`src/rtl/mod_unit.sv`:
```
// rtl/mod_unit.sv - restoring remainder unit, one dividend bit per cycle
module mod_unit #(
   parameter int N = 8
) (
   input  logic         clk,
   input  logic         rst,
   input  logic         start,
   input  logic [N-1:0] dividend,
   input  logic [N-1:0] divisor,
   output logic [N-1:0] rem,
   output logic         valid
);

   localparam int CW = $clog2(N + 1);

   logic [N-1:0]  rem_q;
   logic [N-1:0]  shreg;
   logic [N-1:0]  div_q;
   logic [CW-1:0] cnt;
   logic          active;

   function automatic logic [N-1:0] step(input logic [N-1:0] r, input logic b,
                                         input logic [N-1:0] dv);
      logic [N:0] t;
      t = {r, b};
      if (t >= {1'b0, dv}) begin
         t = t - {1'b0, dv};
      end
      return t[N-1:0];
   endfunction

   // The MSB is consumed on the start edge itself so the final remainder is
   // ready after N edges counting the start edge.
   always_ff @(posedge clk or posedge rst) begin
      if (rst) begin
         rem_q  <= '0;
         shreg  <= '0;
         div_q  <= '0;
         cnt    <= '0;
         active <= 1'b0;
         valid  <= 1'b0;
      end else if (start) begin
         rem_q  <= step('0, dividend[N-1], divisor);
         shreg  <= dividend << 1;
         div_q  <= divisor;
         cnt    <= CW'(N - 1);
         active <= 1'b1;
         valid  <= 1'b0;
      end else if (active) begin
         rem_q <= step(rem_q, shreg[N-1], div_q);
         shreg <= shreg << 1;
         cnt   <= cnt - CW'(1);
         if (cnt == CW'(1)) begin
            active <= 1'b0;
            valid  <= 1'b1;
         end
      end else begin
         valid <= 1'b0;
      end
   end

   assign rem = rem_q;

endmodule

```
`config.mk`:
```
export PLATFORM = ihp-sg13g2
export DESIGN_NAME = mod_unit
export DESIGN_NICKNAME = d
export VERILOG_FILES = /design/src/rtl/mod_unit.sv
export SDC_FILE = /design/constraint.sdc
export NUM_CORES = 1
export LEC_CHECK = 0
export BUFFER_PORTS_ARGS = -buffer_cell sg13g2_buf_2
export CAP_MARGIN = 25
export CORE_MARGIN = 30
export CORE_UTILIZATION = 26
export CTS_CLUSTER_SIZE = 4
export DETAILED_ROUTE_END_ITERATION = 6
export GPL_TIMING_DRIVEN = 0
export SLEW_MARGIN = 10
export SYNTH_ARGS = -nofsm -noshare
export SYNTH_HDL_FRONTEND = slang
export SYNTH_SLANG_ARGS = --single-unit
```
`constraint.sdc`:
```
create_clock -name clk -period 3.79 [get_ports clk]
set_input_delay 0.379 -clock clk [delete_from_list [all_inputs] [get_ports clk]]
set_output_delay 0.379 -clock clk [all_outputs]
set_load 0.005 [all_outputs]
```
; ---- Word-level counts from Yosys, hierarchy flattened
; Cells that the tools add are included.
[word_totals]
reg_bits = 30
latch_bits = 0
ramBits = 0
mem_bits_ro = 0
input_bits = 19
out_inout_bits = 9
word_cells = 28
mem_count = 0
[op_classes]
addsub = 3
multipliers = 0
n_div = 0
magnitude_cmp = 2
eq_ne = 2
shifts = 0
muxes = 14
n_bitwise = 0
reduce_logical = 1
[op_table]
columns = op, count
row1 = $mux 8, 6
row2 = $ge 9x8->1, 1
row3 = $ge 1x8->1, 1
row4 = $mux 4, 2
row5 = $sub 1x8->8, 1
row6 = $sub 8x8->8, 1
row7 = $mux 1, 6
row8 = $eq 4x1->1 const B, 1
row9 = $sub 4x1->4 const B, 1
row10 = $ne 3x2->1 const B, 1
row11 = $reduce_bool 2->1, 1

; ---- Logic depth before layout (Yosys ltp)
; Gate-level depths: netlist of run 1.
[logic_depth]
depth_word = 4
depth_mapped = 8
ltp_nobuf = 8

; ---- Worst setup path after synthesis of run 1
; Ideal clock, no wire load.
[synth_timing]
path_kind = reg-to-reg
from = reg rem_q[0] (netlist: rem[0])
to = reg rem_q[0] (netlist: rem[0])
setup_time_ps = 138
arrival_ps = 1288
t_required_ps = 3652
path_slack_ps = 2364
path_stages_with_launch = 9
n_path_buf = 0
synth_period_minus_slack_ps = 1426
cell_sequence = dfrbpq_1 > nand2b_1 > a221oi_1 > a21oi_2 > nor4_2 > nor4_2 > nor3_1 > xnor2_1 > a221oi_1
[synth_via]
elab_chain_len = 4
[synth_rtl]
columns = element, line_no
row1 = from (decl), 16  ; logic [N-1:0] rem_q;
row2 = from (signal assigned), 43  ; rem_q <= step('0, dividend[N-1], divisor);
row3 = from (signal assigned), 50  ; rem_q <= step(rem_q, shreg[N-1], div_q);
row4 = $ge 9x8->1, 26  ; if (t >= {1'b0, dv}) begin
row5 = $mux 8, 26
row6 = $mux 8, 49  ; end else if (active) begin
row7 = $mux 8, 42  ; end else if (start) begin
; Every way passes these cells. The select of a mux whose other input is x is not followed.
; A chain may end at the register's enable or synchronous reset.

; ---- Worst setup path in the final report of run 1
; Same ends and word-level chain as after synthesis.

==> summary.txt, run 1 <==
Run status
  – Status: complete, no violations

Power and ir drop
  – Pwr Density: around 220 nW/um^2
  – Clock share of power: between 20% and 30%
  – Worst VDD drop: approximately 0.0016 V
  – Int Pwr: between 0.5 and 0.6 mW
  – Seq pwr share: between 60% and 70%
  – Net Sw Power: 0.167 mW
  – Switching Fraction: between 20% and 30%
  – Reported leakage power: roughly 500 nW
  – Comb pwr share: between 10% and 20%

Worst setup path
  – CP required: between 3000 and 4000 ps
  – CP Capture Type: flop
  – Critical Path Source Type: flop
  – CP Class: flop to flop
  – Worst-path maximum fanout: 7
  – Worst Path Arrival: ~1800 ps

Drt
  – Detailed-route vias per instance: about 6
  – Vias: ~1500
  – Post-DR wirelength/cell: roughly 27 um
  – Final WL: around 6500 um
  – 1st-iter DRT viols: 85
  – DRT antenna net count: 0
  – # DRC: 0
  – Drt pass-1 iters: 4

Synth
  – Register area share after synthesis: a little under half
  – Post-Synthesis Cells: between 150 and 200
  – Area fraction of the dominant cell type after synthesis: ~48%
  – Avg Cell Area, Syn: roughly 16 um^2
  – Register bit count reported by yosys: 29
  – Top cells by area, synth: dfrbpq_1 48%, o21ai_1 8.2%, a21oi_1 4.3%
  – Synth warn: 1
  – Main flop type after synthesis: dfrbpq_1
  – Mapped Area: about 3000 um^2
  – Syn Nets: approximately 210
  – Post-synth top area cell: dfrbpq_1
  – Netlist cell types: 28

STA
  – Final hold violation count: 0
  – Setup violators final: 0
  – Slew margin rel.: ~84%
  – Max-fanout violation count: 0
  – Clock skew: between 6 and 7 ps
  – Worst Tran Pin Value: 400 ps
  – Setup TNS: 0 ps
  – Final worst setup slack: about 2100 ps
  – Tmin final: 1670 ps
  – Max frequency: 0.599 GHz
  – Fin crit share: between 40% and 50%
  – Slew Limit Fails: 0
  – RSZ-0062 raised after global routing: false

Clock tree
  – Depth of the CTS H-tree: 3
  – Post-CTS Setup Bufs: 0
  – Cts repair resizes: 0
  – Cts hold-fix bufs: 0
  – Maximum buffer depth of the clock tree: 2
  – CTS Root Cell: buf_4
  – CTS buffer count: 9
  – Clock transition at path regs: roughly 40 ps
  – CTS tree: done
  – Later-pin clock latency in the skew report: 220 ps
  – Sink Count: 29

Job
  – Max Cap Violations: 0

Finish
  – Design area: around 3500 um^2
  – Fin nets: roughly 260
  – Most common library cell in the layout ignoring fill and taps: dfrbpq_1
  – Ratio of cells with drive above 1 in the final layout: 17.8%
  – Area grow syn2layout: 16.0%
  – Finished Layout Cells: roughly 240
  – Leading cell types in the layout, fill and taps excluded: 29 x dfrbpq_1, 28 x buf_2, 27 x o21ai_1
  – N_diodes: 0

Min path
  – Worst hold path type: flop to flop

Die
  – Initial Util: 26.5%
  – Die W: 167 um
  – DIE HEIGHT: ~170 um
  – Io pins: 28
  – Die area: around 28000 um^2
  – Tapcell Cnt: 0
  – Core area: between 10000 and 15000 um^2
  – Row count: 28

Place
  – IO buf count: 27
  – Detailed Place HPWL: between 5000 and 6000 um
  – Inst Count DP: roughly 230
  – Placed Area: roughly 3300 um^2
  – GPL Wtd Cong: between 0.5 and 0.6
  – Placement Setup Slack: between 2000 and 2500 ps

Global routing
  – Total grt overflow: 0
  – Gr usage total: between 3 and 4%
  – First-pass GRT wire length: approximately 9900 um
  – Number of global-route vias before repair: 1488
  – Antenna violations before repair: 0
  – Largest net degree at the start of global routing: 9
-- power by group through the flow --
stage	registers, mW	logic [mW]	clock network (mW)
floorplan	0.462	0.0938	0
CTS	0.463	0.136	0.171
finish	0.463	0.134	0.165
detailed placement	0.467	0.135	0
global route	0.466	0.149	0.184
global placement	0.467	0.129	0
-- layer usage --
metal | global-route usage [%] | share of wire [%] | vias up | wire (um)
Metal1 | - | - | 780 | -
Metal2 | 7.53 | 49 | 646 | 3160
Metal3 | 5.73 | 47 | 42 | 3020
Metal4 | 0 | 4.0 | 2 | 258
Metal5 | 0 | 0.22 | - | 14
-- metrics by stage --
step                      hold slack (ps)  total power, mW  util, %
after floorplan                       270            0.556        -
after global placement                281            0.596     28.6
after detailed placement              286            0.602     29.4
after CTS                             298            0.770     30.7
after global routing                  304            0.800     30.7
final                                 296            0.761     30.7
-- cell families after synthesis --
logic type / after synthesis / synth area share [%]
compound gates: 47 / 15.3
flops: 29 / 47.6
xor+xnor: 12 / 5.84
buf+inv: 19 / 4.07
mux: 5 / 3.10
simple gates: 78 / 24.1
-- synth_stat cells (4+ instances only) --
master,instances
nor2_1,10
nor3_1,10
nand3_1,5
dfrbpq_1,29
mux2_1,4
a21oi_1,14
nand2b_1,8
nand2_1,16
xor2_1,4
and2_1,8
nor2b_1,9
o21ai_1,27
inv_1,10
buf_1,8
xnor2_1,8
-- final cells by class --
class,count,area [um^2]
plain buffers,9,67.1
clock buffers,9,131
clock inverters,3,16.3
fillers,775,7810
inverters,10,54.4
multi-input cells,142,1440
flip-flops and latches,29,1420
repair buffers,39,332
-- critical path, stage by stage (launching register included) --
cell      delay (ps)
dfrbpq_1         240
nand2b_1         100
a221oi_1         350
a21oi_2          180
nor4_2           160
nor4_2           140
nor3_1           150
xnor2_1           90
a221oi_1         130
-- state kept, by name (all words and copies together) (netlist names) --
signal,flops
rem,8
active,1
cnt,4
shreg,7
div_q,8
valid,1
-- final timing paths --
kind / start / to / slack, ps / depth (start not counted)
setup / recovery: rem[0] / rem[0] / 2120 / 8
hold / removal: shreg[1] / shreg[1] / 300 / 2
setup reg to reg: rem[0] / rem[0] / 2120 / 8
hold reg to reg: shreg[1] / shreg[1] / 300 / 2
max in group asynchronous: rst / div_q[7] / 2810 / 5
min in group asynchronous: rst / rem[6] / 530 / 3
Power figures use the tool's default switching activity.
==> run 2: changes to the inputs <==
==> constraint.sdc (replaced) <==
create_clock -name clk -period 1.4 [get_ports clk]
set_input_delay 0.14 -clock clk [delete_from_list [all_inputs] [get_ports clk]]
set_output_delay 0.14 -clock clk [all_outputs]
set_load 0.005 [all_outputs]
==> summary.txt, run 2 (synthesized netlist as in run 1, its figures left out) <==
Place
  – GPL Wtd Cong: 0.506 (unchanged)
  – Detailed Place HPWL: 5070 um (was 5130 um)
  – Placement Setup Slack: -245 ps (was 2130 ps)
  – IO buf count: 27 (unchanged)

Min path
  – Hold depth: 3 (was 2)
  – Worst hold start: dividend[2] (was shreg[1])
  – WHS Endpoint: shreg[3] (was shreg[1])
  – Worst hold path type: primary input to flop (was flop to flop)

Worst setup path
  – Worst-path maximum fanout: 3 (was 7)
  – Worst reg2reg setup slack: 10 ps (was 2120 ps)
  – CP Capture Type: flop (unchanged)
  – R2R Path End: rem[6] (was rem[0])
  – Worst Path Arrival: 1490 ps (was 1760 ps)
  – Critical Path Source Type: flop (unchanged)
  – CP Class: flop to flop (unchanged)
  – Launch point of the critical path: div_q[0] (was rem[0])
  – FF-to-FF Start: div_q[0] (was rem[0])
  – Worst R2R Path Depth: 10 (was 8)
  – CP required: 1500 ps (was 3870 ps)

STA
  – Worst Tran Pin Value: 264 ps (was 400 ps)
  – Max frequency: 0.722 GHz (was 0.599 GHz)
  – Clock skew: 5.20 ps (was 6.72 ps)
  – Final hold violation count: 0 (unchanged)
  – Final worst setup slack: 14.7 ps (was 2120 ps)
  – Setup violators final: 0 (unchanged)
  – Slew Limit Fails: 0 (unchanged)
  – Fin crit share: 99.0% (was 44.1%)
  – Slew margin rel.: 89.5% (was 84.0%)
  – Tmin final: 1390 ps (was 1670 ps)
  – Max-fanout violation count: 0 (unchanged)
  – RSZ-0062 raised after global routing: true (was false)

Drt
  – 1st-iter DRT viols: 60 (was 85)
  – # DRC: 0 (unchanged)
  – Drt pass-1 iters: 4 (unchanged)
  – DRT antenna net count: 0 (unchanged)
  – Final WL: 6710 um (was 6450 um)
  – Detailed-route vias per instance: 5.81 (was 6.10)
  – Vias: 1458 (was 1470)
  – Post-DR wirelength/cell: 26.7 um (was 26.8 um)

Finish
  – Filler Cells Inserted: 784 (was 775)
  – Leading cell types in the layout, fill and taps excluded: 32 x buf_2, 27 x o21ai_1, 26 x buf_1 (was 29 x dfrbpq_1, 28 x buf_2, 27 x o21ai_1)
  – Most common library cell in the layout ignoring fill and taps: buf_2 (was dfrbpq_1)
  – N_diodes: 0 (unchanged)
  – Fin nets: 269 (was 259)
  – Sequential Area: 1430 um^2 (was 1420 um^2)
  – Area of the multi-input gates: 1510 um^2 (was 1440 um^2)
  – Area grow syn2layout: 21.3% (was 16.0%)
  – Ratio of cells with drive above 1 in the final layout: 24.7% (was 17.8%)

Clock tree
  – CTS tree: done (unchanged)
  – Depth of the CTS H-tree: 3 (unchanged)
  – Maximum buffer depth of the clock tree: 2 (unchanged)
  – CTS Root Cell: buf_4 (unchanged)
  – Clock transition at path regs: 40 ps (about the same)
  – Later-pin clock latency in the skew report: 220 ps (about the same)
  – Sink Count: 29 (unchanged)
  – CTS buffer count: 9 (unchanged)

Run status
  – Status: complete, no violations (unchanged)

Die
  – Core area: 11300 um^2 (unchanged)
  – Tapcell Cnt: 0 (unchanged)
  – Die W: 167 um (unchanged)
  – Row count: 28 (unchanged)
  – Die area: 27900 um^2 (unchanged)
  – Io pins: 28 (unchanged)
  – DIE HEIGHT: 167 um (unchanged)
  – Initial Util: 26.5% (unchanged)

Global routing
  – First-pass GRT wire length: 10100 um (was 9930 um)
  – Gr usage total: 3.29% (was 3.27%)
  – Antenna violations before repair: 0 (unchanged)
  – Largest net degree at the start of global routing: 9 (unchanged)
  – Number of global-route vias before repair: 1499 (was 1488)
  – Total grt overflow: 0 (unchanged)

Power and ir drop
  – Worst VDD drop: 0.00268 V (was 0.00160 V)
  – Reported leakage power: 489 nW (was 499 nW)
  – Tot Pwr: 2.15 mW (was 0.761 mW)
  – Pwr Density: 595 nW/um^2 (was 220 nW/um^2)

Job
  – Max Cap Violations: 0 (unchanged)
==> run 2: changes by cell type in the layout (fill, tap and decap cells not counted) <==
cell      before  now
nor3_2         0    7
nor2_1        10    9
nor2b_2        0    1
a21oi_2        2    4
nor2b_1        9    8
buf_1         20   26
buf_2         28   32
dfrbpq_2       0    4
a21oi_1       14   12
nor2_2         1    2
nor3_1        10    3
dfrbpq_1      29   25
==> run 2: final cells by class <==
| class | instances | share of cell area, % |
|---|---|---|
| Clock inverter | 3 | 0.451 |
| Inverter | 10 | 1.50 |
| Multi-Input combinational cell | 142 | 41.8 |
| Clock buffer | 9 | 3.61 |
| Timing Repair Buffer | 49 | 11.4 |
| Sequential cell | 29 | 39.4 |
| Buffer | 9 | 1.85 |
==> run 2: worst max path at each step <==
stage                  end  slack [ps]  cells after the start
global route        rem[6]         -60                     10
detailed placement  rem[0]        -250                      8
CTS                 rem[6]         -30                     10
global placement    rem[0]        -210                      8
finish              rem[6]          10                     10
floorplan           rem[0]         -30                      8
==> run 2: metal layers <==
metal	vias to the layer above	track usage [%]	wire length, um
Metal2	634	7.44	3440
Metal5	-	0	0
Metal1	797	-	-
Metal4	0	0.0316	151
Metal3	27	5.83	3120
==> run 2: stage by stage <==
step	TNS [ps]	instance area (um^2)	hold WS, ps	util, %	std cells
2_1_floorplan	-25.8	2980	239	-	190
3_3_place_gp	-1390	3230	281	28.6	217
3_5_place_dp	-1600	3310	284	29.3	228
4_1_cts	-45.6	3600	72.5	31.9	250
5_1_grt	-191	3620	70.9	32.1	251
6_report	0	3620	87.3	32.1	251
==> run 2: worst max-delay path, cell delays in order (launching register included) <==
cell      delay (ps)
dfrbpq_1         180
nor2b_2          100
a221oi_1         140
buf_2            130
a21oi_2           70
nor4_2           130
nor4_2            80
buf_2            100
nor2_1           100
and4_1           190
nor3_2            40
==> run 2: repair_timing <==
item	4_1_cts	5_1_grt
setup endpoints to repair	8	8
hold endpoints to repair	0	0
pin swaps	7	15
hold buffers	0	0
setup buffers	10	1
resized for setup	14	3
==> run 2: report_power, final <==
| part | switching (mW) | internal [mW] | total, mW |
|---|---|---|---|
| Clock | 0.214 | 0.241 | 0.455 |
| Combinational | 0.239 | 0.205 | 0.445 |
| Sequential | 0.0488 | 1.21 | 1.25 |
| Total | 0.502 | 1.65 | 2.15 |
==> run 3: changes to the inputs <==
--- a/config.mk
+++ b/config.mk
@@ -7,6 +7,7 @@
 export LEC_CHECK = 0
 export BUFFER_PORTS_ARGS = -buffer_cell sg13g2_buf_2
 export CAP_MARGIN = 25
+export CORE_ASPECT_RATIO = 1.5
 export CORE_MARGIN = 30
 export CORE_UTILIZATION = 26
 export CTS_CLUSTER_SIZE = 4
==> summary.txt, run 3 (synthesized netlist as in run 1, its figures left out) <==
STA
  – Clock skew: 5.98 ps (was 5.20 ps)
  – RSZ-0062 raised after global routing: true (unchanged)
  – Fin crit share: 110% (was 99.0%)
  – Tmin final: 1540 ps (was 1390 ps)
  – Final hold violation count: 0 (unchanged)
  – Worst Tran Pin Value: 255 ps (was 264 ps)
  – Setup TNS: -602 ps (was 0 ps)
  – Max frequency: 0.649 GHz (was 0.722 GHz)
  – Slew margin rel.: 89.8% (was 89.5%)
  – Setup violators final: 8 (was 0)
  – Final worst setup slack: -141 ps (was 14.7 ps)
  – Slew Limit Fails: 0 (unchanged)
  – Max-fanout violation count: 0 (unchanged)

Drt
  – # DRC: 0 (unchanged)
  – DRT antenna net count: 0 (unchanged)
  – Post-DR wirelength/cell: 27.2 um (was 26.7 um)
  – Drt pass-1 iters: 4 (unchanged)
  – WL Metal3: 2880 um (was 3120 um)
  – Detailed-route vias per instance: 6.00 (was 5.81)
  – Metal2 wire length: 3960 um (was 3440 um)
  – Vias: 1571 (was 1458)
  – Final WL: 7130 um (was 6710 um)
  – WL Metal4: 288 um (was 151 um)
  – 1st-iter DRT viols: 72 (was 60)

Clock tree
  – CTS buffer count: 9 (unchanged)
  – CTS Root Cell: buf_4 (unchanged)
  – Sink Count: 29 (unchanged)
  – Clock transition at path regs: 40 ps (about the same)
  – CTS tree: done (unchanged)
  – Maximum buffer depth of the clock tree: 2 (unchanged)
  – Later-pin clock latency in the skew report: 230 ps (was 220 ps)
  – Depth of the CTS H-tree: 3 (unchanged)

Finish
  – Most common library cell in the layout ignoring fill and taps: buf_1 (was buf_2)
  – Leading cell types in the layout, fill and taps excluded: 38 x buf_1, 30 x buf_2, 27 x o21ai_1 (was 32 x buf_2, 27 x o21ai_1, 26 x buf_1)
  – Design area: 3680 um^2 (was 3620 um^2)
  – Fin nets: 280 (was 269)
  – N_diodes: 0 (unchanged)
  – Ratio of cells with drive above 1 in the final layout: 21.4% (was 24.7%)
  – Area grow syn2layout: 23.4% (was 21.3%)

Min path
  – Hold depth: 3 (unchanged)
  – Worst hold path type: primary input to flop (unchanged)

Worst setup path
  – CP dominant cell by count: buf_1
  – CP required: 1500 ps (about the same)
  – Worst reg2reg setup slack: -140 ps (was 10 ps)
  – CP peak stage delay: 190 ps (about the same)
  – CP Capture Type: flop (unchanged)
  – Critical Path Source Type: flop (unchanged)
  – Slowest cell on the critical path: dfrbpq_2 (was and4_1)
  – Worst R2R Path Depth: 16 (was 10)
  – CP Cell Sequence: nand2b_1 > buf_1 > buf_1 > buf_1 > buf_1 > buf_1 > buf_1 > buf_1 > buf_1 > buf_1 > buf_1 > o21ai_1 > xor2_1 > nor3_2 > xnor2_1 > a21oi_1 (was nor2b_2 > a221oi_1 > buf_2 > a21oi_2 > nor4_2 > nor4_2 > buf_2 > nor2_1 > and4_1 > nor3_2)
  – Worst Path Arrival: 1640 ps (was 1490 ps)
  – Worst-path maximum fanout: 3 (unchanged)
  – CP Class: flop to flop (unchanged)

Die
  – Row count: 34 (was 28)
  – DIE HEIGHT: 191 um (was 167 um)
  – Io pins: 28 (unchanged)
  – Tapcell Cnt: 0 (unchanged)
  – Die W: 147 um (was 167 um)
  – Initial Util: 26.7% (was 26.5%)
  – Core area: 11200 um^2 (was 11300 um^2)
  – Die area: 28200 um^2 (was 27900 um^2)

Global routing
  – Largest net degree at the start of global routing: 9 (unchanged)
  – First-pass GRT wire length: 10700 um (was 10100 um)
  – Metal2 GRT Util: 9.96% (was 7.44%)
  – Gr usage total: 3.59% (was 3.29%)
  – Metal3 GRT Util: 4.87% (was 5.83%)
  – Layer with the highest usage: Metal2 (unchanged)
  – Number of global-route vias before repair: 1579 (was 1499)
  – Antenna violations before repair: 0 (unchanged)
  – Total grt overflow: 0 (unchanged)
  – Metal4 Track Usage GR: 0.145% (was 0.0316%)

Power and ir drop
  – Reported leakage power: 482 nW (was 489 nW)
  – Tot Pwr: 2.18 mW (was 2.15 mW)
  – Worst VDD drop: 0.00422 V (was 0.00268 V)
  – Pwr Density: 591 nW/um^2 (was 595 nW/um^2)

Place
  – Detailed Place HPWL: 5210 um (was 5070 um)
  – Placed Area: 3320 um^2 (was 3310 um^2)
  – GPL Wtd Cong: 0.492 (was 0.506)
  – IO buf count: 27 (unchanged)
  – Placement Setup Slack: -344 ps (was -245 ps)

Run status
  – Status: finished, violations left (was complete, no violations)
  – Failing checks: negative setup slack

Job
  – Max Cap Violations: 0 (unchanged)
==> run 3: changes by cell type in the layout (fill, tap and decap cells not counted), moves of 2 or more <==
cell | before | now
buf_1 | 26 | 38
buf_2 | 32 | 30
nor3_1 | 3 | 6
nor3_2 | 7 | 4
==> run 3: final timing paths <==
path	endpoint	from
worst max-delay path	rem[2]	div_q[1]
worst min-delay path	shreg[3]	dividend[2]
worst max register to register	rem[2]	div_q[1]
worst min register to register	shreg[1]	shreg[1]
max in group asynchronous	active	rst
min in group asynchronous	rem[2]	rst
==> run 3: where the power goes <==
part	switching, mW	total [mW]	internal (mW)
Sequential	0.0509	1.26	1.20
Clock	0.213	0.455	0.241
Combinational	0.242	0.468	0.226
Total	0.506	2.18	1.67
==> run 3: critical path, delay by kind of cell, from the launching register on <==
family	cells	cell delay [ps]
and+or+nand+nor	2	180
AOI/OAI and AO/OA	2	140
DFF	1	190
buffers and inverters	10	680
xor gates and xnor gates	2	230
==> run 3: layer usage <==
layer | part of all wire [%] | vias to the layer above
Metal1 | - | 824
Metal2 | 56 | 701
Metal3 | 40 | 46
Metal4 | 4.0 | 0
Metal5 | 0 | -
==> run 3: final cells by class <==
| class | instances | area, um^2 |
|---|---|---|
| fill | 750 | 7480 |
| inverter | 10 | 54.4 |
| clock inverter | 3 | 16.3 |
| buffer | 9 | 67.1 |
| multi-input combinational | 142 | 1480 |
| timing repair buffer | 60 | 504 |
| sequential | 29 | 1430 |
| clock buffer | 9 | 131 |
==> run 3: timing repair <==
action,CTS,global route
pin swaps,11,3
setup buffers,21,0
resized for setup,10,2
setup endpoints to repair,8,8
hold buffers,0,0
==> run 3: metrics by stage <==
stage	cells	util, %	hold slack [ps]
after floorplan	190	-	239
after global placement	217	28.9	286
after detailed placement	229	29.7	284
after CTS	262	32.8	70.5
after global routing	262	33.0	53.2
final	262	33.0	77.5
